==> src/rtl/st7789_spi_rx.sv <==
// Display-side model of an ST7789 panel on the 9-bit (DC + 8-bit) SPI stream:
// deserialises bytes, decodes the command subset and emits RAMWR pixel write strobes.
//
// state    | meaning
// ---------+----------------------------------------------
// S_IDLE   | waiting for a command byte
// S_COLMOD | next data byte loads colmod
// S_MADCTL | next data byte loads madctl
// S_CASET  | collecting XS_hi, XS_lo, XE_hi, XE_lo
// S_RASET  | collecting YS_hi, YS_lo, YE_hi, YE_lo
// S_RAMWR  | pairing data bytes into RGB565 pixel writes
module st7789_spi_rx #(
    parameter int         IDLE_CYC = 64,
    parameter logic [7:0] XE_RST   = 8'd239,
    parameter logic [7:0] YE_RST   = 8'd239
) (
    input  logic        w_clk,
    input  logic        w_rst_n,
    input  logic        st7789_SCL,
    input  logic        st7789_SDA,
    input  logic        st7789_DC,
    output logic        rx_valid,
    output logic [7:0]  rx_byte,
    output logic        rx_dc,
    output logic        px_we,
    output logic [15:0] px_addr,
    output logic [15:0] px_data,
    output logic        disp_on,
    output logic        sleep_out,
    output logic [7:0]  colmod,
    output logic [7:0]  madctl,
    output logic        frame_done
);

    localparam logic [2:0] S_IDLE   = 3'd0;
    localparam logic [2:0] S_COLMOD = 3'd1;
    localparam logic [2:0] S_MADCTL = 3'd2;
    localparam logic [2:0] S_CASET  = 3'd3;
    localparam logic [2:0] S_RASET  = 3'd4;
    localparam logic [2:0] S_RAMWR  = 3'd5;

    localparam int            TW        = $clog2(IDLE_CYC + 1);
    localparam logic [TW-1:0] IDLE_LOAD = TW'(IDLE_CYC - 1);

    logic          scl_m, scl_s, scl_d;
    logic          sda_m, sda_s;
    logic          dc_m, dc_s;
    logic          scl_rise;
    logic [6:0]    shreg;
    logic [2:0]    bit_cnt;
    logic [TW-1:0] idle_cnt;

    logic [2:0]    state;
    logic [1:0]    pidx;
    logic          half;
    logic [7:0]    hi_byte;
    logic [7:0]    x, y, xs, xe, ys, ye;

    // SCL sync flops reset to the idle-high level so release from reset never fakes an edge
    always_ff @(posedge w_clk or negedge w_rst_n) begin
        if (!w_rst_n) begin
            scl_m <= 1'b1;
            scl_s <= 1'b1;
            scl_d <= 1'b1;
            sda_m <= 1'b0;
            sda_s <= 1'b0;
            dc_m  <= 1'b0;
            dc_s  <= 1'b0;
        end else begin
            scl_m <= st7789_SCL;
            scl_s <= scl_m;
            scl_d <= scl_s;
            sda_m <= st7789_SDA;
            sda_s <= sda_m;
            dc_m  <= st7789_DC;
            dc_s  <= dc_m;
        end
    end

    assign scl_rise = scl_s & ~scl_d;

    always_ff @(posedge w_clk or negedge w_rst_n) begin
        if (!w_rst_n) begin
            shreg    <= '0;
            bit_cnt  <= '0;
            idle_cnt <= '0;
            rx_valid <= 1'b0;
            rx_byte  <= '0;
            rx_dc    <= 1'b0;
        end else begin
            rx_valid <= 1'b0;
            if (scl_rise) begin
                shreg    <= {shreg[5:0], sda_s};
                bit_cnt  <= bit_cnt + 3'd1;
                idle_cnt <= IDLE_LOAD;
                if (bit_cnt == 3'd7) begin
                    rx_valid <= 1'b1;
                    rx_byte  <= {shreg, sda_s};
                    rx_dc    <= dc_s;
                end
            end else if (bit_cnt != 3'd0) begin
                // terminal count drops the partial byte
                if (idle_cnt == '0)
                    bit_cnt <= 3'd0;
                else
                    idle_cnt <= idle_cnt - 1'b1;
            end
        end
    end

    always_ff @(posedge w_clk or negedge w_rst_n) begin
        if (!w_rst_n) begin
            state      <= S_IDLE;
            pidx       <= '0;
            half       <= 1'b0;
            hi_byte    <= '0;
            x          <= '0;
            y          <= '0;
            xs         <= '0;
            xe         <= XE_RST;
            ys         <= '0;
            ye         <= YE_RST;
            px_we      <= 1'b0;
            px_addr    <= '0;
            px_data    <= '0;
            disp_on    <= 1'b0;
            sleep_out  <= 1'b0;
            colmod     <= '0;
            madctl     <= '0;
            frame_done <= 1'b0;
        end else begin
            px_we      <= 1'b0;
            frame_done <= 1'b0;
            if (rx_valid) begin
                if (!rx_dc) begin
                    state <= S_IDLE;
                    half  <= 1'b0;
                    pidx  <= '0;
                    case (rx_byte)
                        8'h01: begin
                            disp_on   <= 1'b0;
                            sleep_out <= 1'b0;
                            colmod    <= '0;
                            madctl    <= '0;
                            px_addr   <= '0;
                            px_data   <= '0;
                            xs        <= '0;
                            xe        <= XE_RST;
                            ys        <= '0;
                            ye        <= YE_RST;
                        end
                        8'h11: sleep_out <= 1'b1;
                        8'h29: disp_on <= 1'b1;
                        8'h3A: state <= S_COLMOD;
                        8'h36: state <= S_MADCTL;
                        8'h2A: state <= S_CASET;
                        8'h2B: state <= S_RASET;
                        8'h2C: begin
                            state <= S_RAMWR;
                            x     <= xs;
                            y     <= ys;
                        end
                        default: ;
                    endcase
                end else begin
                    case (state)
                        S_COLMOD: begin
                            colmod <= rx_byte;
                            state  <= S_IDLE;
                        end
                        S_MADCTL: begin
                            madctl <= rx_byte;
                            state  <= S_IDLE;
                        end
                        S_CASET, S_RASET: begin
                            // only the low bytes matter: coordinates are 8-bit
                            if (pidx == 2'd1) begin
                                if (state == S_CASET) xs <= rx_byte;
                                else                  ys <= rx_byte;
                            end else if (pidx == 2'd3) begin
                                if (state == S_CASET) xe <= rx_byte;
                                else                  ye <= rx_byte;
                            end
                            pidx <= pidx + 2'd1;
                            if (pidx == 2'd3) state <= S_IDLE;
                        end
                        S_RAMWR: begin
                            if (!half) begin
                                hi_byte <= rx_byte;
                                half    <= 1'b1;
                            end else begin
                                half       <= 1'b0;
                                px_we      <= 1'b1;
                                px_addr    <= {y, x};
                                px_data    <= {hi_byte, rx_byte};
                                frame_done <= (x == xe) && (y == ye);
                                if (x == xe) begin
                                    x <= xs;
                                    y <= (y == ye) ? ys : y + 8'd1;
                                end else begin
                                    x <= x + 8'd1;
                                end
                            end
                        end
                        default: ;
                    endcase
                end
            end
        end
    end

endmodule

==> config.mk <==
export PLATFORM = asap7
export DESIGN_NAME = st7789_spi_rx
export DESIGN_NICKNAME = d
export VERILOG_FILES = /design/src/rtl/st7789_spi_rx.sv
export SDC_FILE = /design/constraint.sdc
export NUM_CORES = 1
export LEC_CHECK = 0
export BUFFER_PORTS_ARGS = -buffer_cell BUFx4_ASAP7_75t_R
export CAP_MARGIN = 0
export CORE_ASPECT_RATIO = 1.4
export CORE_MARGIN = 2.5
export CORE_UTILIZATION = 60
export CORNER = BC
export DETAILED_ROUTE_END_ITERATION = 16
export GPL_TIMING_DRIVEN = 0
export PLACE_DENSITY = 0.82
export SETUP_SLACK_MARGIN = 5.0
export SLEW_MARGIN = 15
export SYNTH_ARGS = -nofsm -noshare
export SYNTH_HDL_FRONTEND = slang
export SYNTH_SLANG_ARGS = --single-unit
==> constraint.sdc <==
# times in ps, capacitances in fF
create_clock -name w_clk -period 275 [get_ports w_clk]
set_clock_uncertainty 10 [all_clocks]
set_input_delay 55 -clock w_clk [delete_from_list [all_inputs] [get_ports w_clk]]
set_output_delay 55 -clock w_clk [all_outputs]
set_load 5 [all_outputs]
==> asap7_excerpts/config.mk <==
# Some lines of asap7/config.mk
# A value set with ?= is a default, which the design's own settings replace.
export DONT_USE_CELLS          = *x1p*_ASAP7* *xp*_ASAP7*
export DONT_USE_CELLS          += SDF* ICG*
export IO_PLACER_H             ?= M4
export IO_PLACER_V             ?= M5
export MIN_ROUTING_LAYER       ?= M2
export MIN_CLK_ROUTING_LAYER   ?= M4
export MAX_ROUTING_LAYER       ?= M7
==> asap7_excerpts/tech.lef <==
# Some lines of asap7/lef/asap7_tech_1x_201209.lef
LAYER M1
  TYPE ROUTING ;
  DIRECTION VERTICAL ;
  PITCH 0.036 ;
  WIDTH 0.018 ;
END M1
LAYER M2
  TYPE ROUTING ;
  DIRECTION HORIZONTAL ;
  WIDTH 0.018 ;
  PITCH 0.045 0.036 ;
END M2
LAYER M3
  TYPE ROUTING ;
  DIRECTION VERTICAL ;
  PITCH 0.036 ;
  WIDTH 0.018 ;
END M3
LAYER M4
  TYPE ROUTING ;
  DIRECTION HORIZONTAL ;
  PITCH 0.048 ;
  WIDTH 0.024 ;
END M4
LAYER M5
  TYPE ROUTING ;
  DIRECTION VERTICAL ;
  PITCH 0.048 ;
  WIDTH 0.024 ;
END M5
LAYER M6
  TYPE ROUTING ;
  DIRECTION HORIZONTAL ;
  PITCH 0.064 ;
  WIDTH 0.032 ;
END M6
LAYER M7
  TYPE ROUTING ;
  DIRECTION VERTICAL ;
  PITCH 0.064 ;
  WIDTH 0.032 ;
  TYPE ROUTING ;
  DIRECTION VERTICAL ;
END M7
# Some lines of asap7/lef/asap7sc7p5t_28_R_1x_220121a.lef
SITE asap7sc7p5t
  CLASS CORE ;
  SIZE 0.054 BY 0.270 ;
END asap7sc7p5t
==> asap7_excerpts/setRC.tcl <==
# Some lines of asap7/setRC.tcl
# Resistance in kohm and capacitance in fF, per um of wire. Final timing uses extracted values instead.
set_layer_rc -layer M2 -resistance 4.62311E-02 -capacitance 1.84542E-01
set_layer_rc -layer M3 -resistance 3.63251E-02 -capacitance 1.53955E-01
set_layer_rc -layer M4 -resistance 2.03083E-02 -capacitance 1.89434E-01
set_layer_rc -layer M5 -resistance 1.93005E-02 -capacitance 1.71593E-01
set_layer_rc -layer M6 -resistance 1.18619E-02 -capacitance 1.76146E-01
set_layer_rc -layer M7 -resistance 1.25311E-02 -capacitance 1.47030E-01
set_wire_rc -signal -resistance 3.23151E-02 -capacitance 1.73323E-01
set_wire_rc -clock -resistance 5.13971E-02 -capacitance 1.44549E-01
==> asap7_excerpts/cells.lib <==
/* An excerpt, not the whole library; the values are those that the flow read. It holds, for a
   selection of cell families, the type with the most instances after synthesis. It also covers part
   of the worst setup path after synthesis. Some of that path's arcs have their delay table, with
   only the index points near the path's slews and loads. Where several tables fit an arc's edges,
   the slowest sets its delay; tables that set no delay on this path are left out. Units and nominal
   conditions, the same in each file, are given once. Other cells, attributes and tables are
   omitted. */
/* asap7/lib/NLDM/asap7sc7p5t_AO_RVT_FF_nldm_211120.lib.gz */
library (asap7sc7p5t_AO_RVT_FF_nldm_211120) {
  delay_model : table_lookup;
  capacitive_load_unit (1,ff);
  leakage_power_unit : "1pW";
  time_unit : "1ps";
  voltage_unit : "1V";
  nom_temperature : 0;
  nom_voltage : 0.77;
  operating_conditions (PVT_0P77V_0C) {
    process : 1;
    temperature : 0;
    voltage : 0.77;
  }
  cell (AO21x1_ASAP7_75t_R) {
    area : 0.08748;
    leakage_power () {
      value : 82.0151;
    }
    pin (Y) {
      direction : output;
      function : "(A1 * A2) + (B)";
    }
    pin (A1) {
      direction : input;
      capacitance : 0.620008;
      rise_capacitance : 0.620008;
      fall_capacitance : 0.611597;
    }
    pin (A2) {
      direction : input;
      capacitance : 0.634173;
      rise_capacitance : 0.634173;
      fall_capacitance : 0.634001;
    }
    pin (B) {
      direction : input;
      capacitance : 0.634463;
      rise_capacitance : 0.626818;
      fall_capacitance : 0.634463;
    }
  }
}
/* asap7/lib/NLDM/asap7sc7p5t_INVBUF_RVT_FF_nldm_220122.lib.gz */
library (asap7sc7p5t_INVBUF_RVT_FF_nldm_211120) {
  lu_table_template (delay_template_7x7_x1) {
    variable_1 : input_net_transition;
    variable_2 : total_output_net_capacitance;
  }
  cell (BUFx6f_ASAP7_75t_R) {
    area : 0.1458;
    pin (Y) {
      direction : output;
      function : "A";
      timing () {
        related_pin : "A";
        timing_sense : positive_unate;
        timing_type : combinational;
        cell_fall (delay_template_7x7_x1) {
          index_1 ("5, 10, 20");
          index_2 ("5.76, 11.52");
          values ( \
            "13.293, 16.0337", \
            "14.9841, 17.745", \
            "18.0847, 20.795" \
          );
        }
      }
    }
    pin (A) {
      direction : input;
      capacitance : 1.33316;
      rise_capacitance : 1.33316;
      fall_capacitance : 1.32962;
    }
  }
  cell (INVx1_ASAP7_75t_R) {
    area : 0.04374;
    leakage_power () {
      value : 32.6162;
    }
    pin (Y) {
      direction : output;
      function : "!A";
    }
    pin (A) {
      direction : input;
      capacitance : 0.683716;
      rise_capacitance : 0.683678;
      fall_capacitance : 0.683716;
    }
  }
}
/* asap7/lib/NLDM/asap7sc7p5t_OA_RVT_FF_nldm_211120.lib.gz */
library (asap7sc7p5t_OA_RVT_FF_nldm_211120) {
  lu_table_template (delay_template_7x7_x1) {
    variable_1 : input_net_transition;
    variable_2 : total_output_net_capacitance;
  }
  cell (OA21x2_ASAP7_75t_R) {
    area : 0.10206;
    leakage_power () {
      value : 118.393;
    }
    pin (Y) {
      direction : output;
      function : "(A1 * B) + (A2 * B)";
      timing () {
        related_pin : "B";
        timing_sense : positive_unate;
        timing_type : combinational;
        when : "(A1 * !A2)";
        cell_rise (delay_template_7x7_x1) {
          index_1 ("10, 20");
          index_2 ("1.44, 2.88");
          values ( \
            "17.1387, 19.688", \
            "18.9316, 21.4773" \
          );
        }
      }
    }
    pin (A1) {
      direction : input;
      capacitance : 0.618357;
      rise_capacitance : 0.61012;
      fall_capacitance : 0.618357;
    }
    pin (A2) {
      direction : input;
      capacitance : 0.64849;
      rise_capacitance : 0.64849;
      fall_capacitance : 0.648421;
    }
    pin (B) {
      direction : input;
      capacitance : 0.636321;
      rise_capacitance : 0.636321;
      fall_capacitance : 0.629252;
    }
  }
}
/* asap7/lib/NLDM/asap7sc7p5t_SIMPLE_RVT_FF_nldm_211120.lib.gz */
library (asap7sc7p5t_SIMPLE_RVT_FF_nldm_250407) {
  lu_table_template (delay_template_7x7) {
    variable_1 : input_net_transition;
    variable_2 : total_output_net_capacitance;
  }
  cell (AND4x1_ASAP7_75t_R) {
    area : 0.10206;
    pin (Y) {
      direction : output;
      function : "(A * B * C * D)";
      timing () {
        related_pin : "A";
        timing_sense : positive_unate;
        timing_type : combinational;
        cell_rise (delay_template_7x7) {
          index_1 ("10, 20");
          index_2 ("0.72, 1.44");
          values ( \
            "20.1919, 23.0759", \
            "22.7831, 25.654" \
          );
        }
      }
    }
    pin (A) {
      direction : input;
      capacitance : 0.65759;
      rise_capacitance : 0.656388;
      fall_capacitance : 0.65759;
    }
    pin (B) {
      direction : input;
      capacitance : 0.613859;
      rise_capacitance : 0.613859;
      fall_capacitance : 0.603316;
    }
    pin (C) {
      direction : input;
      capacitance : 0.612111;
      rise_capacitance : 0.612111;
      fall_capacitance : 0.600632;
    }
    pin (D) {
      direction : input;
      capacitance : 0.630056;
      rise_capacitance : 0.630056;
      fall_capacitance : 0.617848;
    }
  }
  cell (NAND2x1_ASAP7_75t_R) {
    area : 0.08748;
    cell_leakage_power : 73.0228;
    leakage_power () {
      value : 73.0228;
    }
    pin (Y) {
      direction : output;
      function : "(!A) + (!B)";
    }
    pin (A) {
      direction : input;
      capacitance : 1.07898;
      rise_capacitance : 1.07898;
      fall_capacitance : 1.04531;
    }
    pin (B) {
      direction : input;
      capacitance : 1.08055;
      rise_capacitance : 1.07894;
      fall_capacitance : 1.08055;
    }
  }
}
/* asap7/lib/NLDM/asap7sc7p5t_SEQ_RVT_FF_nldm_220123.lib */
library (asap7sc7p5t_SEQ_RVT_FF_nldm_220123) {
  lu_table_template (delay_template_7x7) {
    variable_1 : input_net_transition;
    variable_2 : total_output_net_capacitance;
  }
  cell (DFFASRHQNx1_ASAP7_75t_R) {
    area : 0.37908;
    leakage_power () {
      value : 190.671;
    }
    pin (QN) {
      direction : output;
      function : "IQN";
      timing () {
        related_pin : "CLK";
        timing_sense : non_unate;
        timing_type : rising_edge;
        cell_rise (delay_template_7x7) {
          index_1 ("5, 10");
          index_2 ("0.72, 1.44, 2.88");
          values ( \
            "36.9439, 40.4758, 46.3054", \
            "38.459, 42.001, 47.8334" \
          );
        }
      }
    }
    pin (CLK) {
      direction : input;
      capacitance : 0.503152;
      rise_capacitance : 0.503152;
      fall_capacitance : 0.502958;
    }
    pin (D) {
      direction : input;
      capacitance : 0.623429;
      rise_capacitance : 0.623429;
      fall_capacitance : 0.620511;
    }
    pin (RESETN) {
      direction : input;
      capacitance : 0.802909;
      rise_capacitance : 0.802909;
      fall_capacitance : 0.800303;
    }
    pin (SETN) {
      direction : input;
      capacitance : 1.16446;
      rise_capacitance : 1.16211;
      fall_capacitance : 1.16446;
    }
    ff (IQN,IQNN) {
      clear : "!SETN";
      clocked_on : "CLK";
      next_state : "!D";
      preset : "!RESETN";
    }
  }
}
# Word-level counts from Yosys, hierarchy flattened
# Index checks and enable logic that the tools add are counted.
word_totals:
  regBits: 148
  wordCells: 168
op_classes:
  n_addsub: 5
  eq_ne: 32
  n_mux: 67
  bitwise: 4
  reduce_logical: 29
ops:
  columns: ["cell", "n"]
  rows:
  - ["$mux 8", 33]
  - ["$mux 16", 7]
  - ["$eq 8x6->1 const B", 6]
  - ["$mux 7", 3]
  - ["$ne 2x1->1 const B", 9]
  - ["$add 8x1->8 const B", 2]
  - ["$eq 8x8->1", 2]
  - ["$mux 3", 5]
  - ["$pmux 3 s5", 1]
  - ["$reduce_and 3->1", 5]
  - ["$reduce_and 5->1", 3]
  - ["$mux 1", 13]
  - ["$reduce_and 4->1", 3]
  - ["$reduce_and 6->1", 2]
  - ["$reduce_bool 2->1", 6]
  - ["$reduce_and 2->1", 5]
  - ["$eq 3x3->1 const B", 3]
  - ["$eq 8x1->1 const B", 1]
  - ["$eq 8x5->1 const B", 1]
  - ["$logic_not 7->1", 1]
  - ["$sub 7x1->7 const B", 1]
  - ["$eq 3x2->1 const B", 2]
  - ["$ne 2x2->1 const B", 3]
  - ["$pmux 3 s2", 1]
  - ["14 further kinds", 19]

# Depth between registers and ports, before layout
logic_depth:
  word_depth: 6
  ltp_mapped: 9
  ltp_nobuf: 6

# Worst setup path after synthesis
# No wires, ideal clock.
synth_timing:
  kind: "register to register"
  startpoint: "register rx_byte[2]"
  endpoint: "register xs[6]"
  setup_ps: 14.7
  arrival_time_ps: 199.1
  required_ps: 250.3
  path_slack_ps: 51.3
  stages_incl_launch_ff: 10
  path_buffers: 3
  period_less_slack_ps: 223.7
  cell_sequence: "DFFASRHQNx1 BUFx6f AND4x1 AND5x1 OAI21x1 AO21x1 BUFx3 BUFx6f NAND2x1 OA21x2"
synth_between:
  elab_chain_len: 3
synth_lines:
  columns: ["item", "line_no", "rtl"]
  rows:
  - ["start: declaration", "23", "output logic [7:0] rx_byte,"]
  - ["start signal: assignment", "98", "rx_byte <= {shreg, sda_s};"]
  - ["$eq 8x1->1", "139", "case (rx_byte)"]
  - ["$reduce_bool 2->1 (no line)", null, null]
  - ["$reduce_and 5->1 (no line)", null, null]
  - ["end signal: assignment", "178", "if (state == S_CASET) xs <= rx_byte;"]
  - ["end: declaration", "57", "logic [7:0] x, y, xs, xe, ys, ye;"]
# No other way between the ends.
# A chain may end at the register's enable or synchronous reset.

# Worst setup path in the final report
layout_timing:
  startpoint: "register rx_dc"
  endpoint: "output port rx_dc"
layout_rtl:
  columns: ["item", "line_no", "rtl"]
  rows:
  - ["start: declaration", "24", "output logic rx_dc,"]
  - ["start signal: assignment", "99", "rx_dc <= dc_s;"]
# No word-level cell between the ends.

# Cells and area after synthesis, for the excerpt's cell types
synth_cells_by_type:
  columns: ["lib_cell", "n", "area_um2"]
  rows:
  - ["DFFASRHQNx1", 148, 56.104]
  - ["INVx1", 89, 3.893]
  - ["OA21x2", 70, 7.144]
  - ["NAND2x1", 70, 6.124]
  - ["AO21x1", 41, 3.587]
  - ["AND4x1", 14, 1.429]
  - ["BUFx6f", 13, 1.895]
  - ["types not in the excerpt (35)", 254, 28.154]
  - ["all cells", 699, 108.329]

# Cell delays on the worst setup path before layout
# No wires, ideal clock.
synth_launch:
  kind: "register to register"
  launch_clk_at_ps: 0.0
synth_path_arcs:
  columns: ["lib_cell", "pins", "edges", "input_transition_ps", "fanout", "output_load_fF", "arc_delay_ps"]
  rows:
  - ["DFFASRHQNx1", "CLK -> QN", "rise -> rise", 0.0, 2, 2.41, 42.9]
  - ["BUFx6f", "A -> Y", "rise -> rise", 24.5, 10, 7.32, 18.6]
  - ["AND4x1", "A -> Y", "rise -> rise", 11.1, 1, 0.56, 19.8]
  - ["AND5x1", "E -> Y", "rise -> rise", 9.4, 2, 1.85, 33.0]
  - ["OAI21x1", "A1 -> Y", "rise -> fall", 18.8, 1, 0.63, 7.2]
  - ["AO21x1", "B -> Y", "fall -> fall", 15.6, 1, 0.69, 17.2]
  - ["BUFx3", "A -> Y", "fall -> fall", 7.5, 7, 7.81, 19.0]
  - ["BUFx6f", "A -> Y", "fall -> fall", 16.0, 10, 7.32, 17.6]
  - ["NAND2x1", "B -> Y", "fall -> rise", 9.8, 1, 0.64, 7.5]
  - ["OA21x2", "B -> Y", "rise -> rise", 12.9, 1, 0.62, 16.2]
synth_capture:
  arrival_time_ps: 199.1
  required_ps: 250.3
  path_slack_ps: 51.3

==> impl_results.md <==
* Most numerous cell in the Yosys netlist: DFFASRHQNx1
* CP Capture Type: output pin
* Pwr dens at 19400 nW/um^2
* Clock slew at reported path FFs at 11 ps
* Inserted Clock Buffers at 17
* Chip width at 16.4 um
* Flops & latches, synth at 148
* Global-route wire length before repair at 3450 um
* P&R area growth vs syn at 21.1%
* Post-Syn Area at 108 sq um
* Post-synthesis cell type count at 42
* First drt pass iteration count at 4
* Final setup vio count at 0
* Via/cell ratio at 6.65
* DR vias at 7094
* Crit Path Class: flip-flop to output pin
* Area leader, netlist: DFFASRHQNx1
* Leakage power at 67.6 nW
* VDD IR-drop max at 9.21 mV
* DIE AREA at 342 sq um
* # DRC at 0
* Setup TNS at 0 ps
* DRT antenna net count at 0
* Core area at 177 sq um
* Post-DR wirelength/cell at 2.04 um
* Least-Margin Pin Slew at 116 ps
* Share of cells above drive strength 1 at 28.6%
* CTS root buf: BUFx4
* Largest cells by area after synthesis: DFFASRHQNx1, OA21x2, NAND2x1, OAI22x1, INVx1
* Count of pins over their slew limit at 0
* CTS Sinks at 148
* Crit share post-route at 94.0%
* Minimum clock period at 259 ps
* Commonest cells post-synth: DFFASRHQNx1, INVx1, NAND2x1, OA21x2, AO21x1
* RSZ-0062 raised after global routing: no
* Worst Path Max Fanout at 19
* Tot Pwr at 2.55 mW
* Post-Route WL at 2180 um
* DR iter-0 viols at 218
* Max-cap violation count at 0
* Total Nets Final at 944
* Largest net degree at the start of global routing at 61
* Synthesized area per cell at 0.155 sq um
* Post-Syn Instances at 699
* Yosys top cell area share at 51.8%
* PortBufs at 66
* # IOs at 67
* Result of the run: completed
* HP Class: input pin to asynchronous set/reset pin
* Vias in the first global route at 6746
* Die extent in y at 20.9 um
* Startpoint types: flip-flop
* Clock Latency Late Sink at 63 ps
* Critical Path RT at 210 ps
* Number of setup buffers added after CTS at 0
* Async SR Flop Fraction at 100%
* Initial Util at 61.3%
* FMAX at 3870 MHz
* Yosys Warn Count at 1
* Seq/Total Area, Yosys at 51.8%
* Final Hold Fails at 0
* Routability congestion estimate from global placement at 0.558
* Clock Tree Buf Depth at 2
* Synth Flop Type: DFFASRHQNx1
* CTS tree: done
* Grt total ovfl at 0
* # diodes at 0
* # H-tree levels at 4
* Slew HR at 63.7%
* CP arrival at 194 ps
* Overall Global Routing Usage at 7.86%
* HPWL after DPL at 1660 um
* Row Count at 58
metrics by stage:
| stage | area (sq um) | hold WS [ps] | utilization (%) | instances | setup WS [ps] |
|---|---|---|---|---|---|
| 2_1_floorplan | 115 | 19.2 | - | 846 | 51.3 |
| 3_3_place_gp | 125 | 21.3 | 70.7 | 1028 | 41.1 |
| 3_5_place_dp | 126 | 22.2 | 71.0 | 1030 | 39.2 |
| 4_1_cts | 131 | 4.93 | 74.2 | 1067 | 6.27 |
| 5_1_grt | 131 | 1.86 | 74.2 | 1067 | 8.05 |
| 6_report | 131 | 3.50 | 74.2 | 1067 | 16.5 |
worst max-delay path, cell delays in order, from the launching register on:
cell and delay, ps:
DFFASRHQNx1 38, BUFx2 24, INVx2 17, BUFx6f 21, BUFx4 26
path summary, 6_finish.rpt:
kind / startpoint / endpoint / slack (ps) / cells after the start
worst min-delay path: w_rst_n / y[1] / 3 / 2
max in group asynchronous: w_rst_n / xe[3] / 107 / 4
min in group w_clk: st7789_DC / dc_m / 10 / 3
worst max-delay path: rx_dc / rx_dc / 16 / 4
worst max register to register: x[3] / y[0] / 33 / 6
worst min register to register: sda_m / sda_s / 21 / 1
repair_timing:
| item | 4_1_cts | 5_1_grt |
|---|---|---|
| endpoints found under the hold margin | 37 | 0 |
| endpoints found under the setup margin | 1 | 1 |
| hold buffers | 7 | 0 |
| gates resized for setup | 2 | 2 |
per-layer routing:
layer	vias up	wire, um	GRT usage (%)
M6	0	0	0
M2	3966	659	14.8
M5	0	53	1.86
M7	-	0	0
M3	410	1270	18.6
M1	2648	-	-
M4	70	194	2.50
placed cells by master, fill, tap and decap left out, types with 2 or more instances in the layout:
cell         instances
AND2x2               7
AND3x1              34
AND4x1              14
AND5x1               5
AO21x1              41
AO32x1               4
AOI211x1             3
AOI21x1             23
AOI22x1              7
BUFx10              16
BUFx12               2
BUFx12f              2
BUFx16f              2
BUFx2               34
BUFx3                6
BUFx4               67
BUFx4f               3
BUFx6f              14
BUFx8                4
DFFASRHQNx1        148
INVx1               88
INVx2                4
INVx3                5
INVx4                3
INVx5                2
NAND2x1             70
NOR2x1              29
OA21x2              70
OAI21x1              4
OAI22x1             32
OR2x2                5
OR3x1               14
OR4x1                7
OR5x1                3
TIEHIx1            148
XNOR2x1              2
XNOR2x2             16
XOR2x2               4
logic make-up after synthesis:
family | share of synthesized area [%]
compound gates | 19.7
buf+inv | 8.92
simple gates | 16.2
other cells | 0.0404
xor+xnor | 3.28
flops | 51.8
power by group:
part | switching [mW] | internal (mW)
clock network | 0.313 | 0.478
registers | 0.0990 | 0.705
logic | 0.527 | 0.425
final cells by class:
| class | instances | area, sq um |
|---|---|---|
| clock inverters | 6 | 0.496 |
| plain buffers | 50 | 5.26 |
| flip-flops and latches | 148 | 56.1 |
| multi-input cells | 403 | 42.5 |
| fillers | 868 | 45.5 |
| repair buffers | 75 | 7.89 |
| clock buffers | 25 | 4.68 |
| inverters | 96 | 4.42 |
| well taps | 116 | 3.38 |
| tie cells | 148 | 6.47 |
registers in the layout (all words and copies together), names as in the netlist, 7 cells and up:
signal,flops
px_addr,16
px_data,16
colmod,8
hi_byte,8
madctl,8
rx_byte,8
x,8
xe,8
xs,8
y,8
ye,8
ys,8
idle_cnt,7
shreg,7
Power figures use the tool's default switching activity.
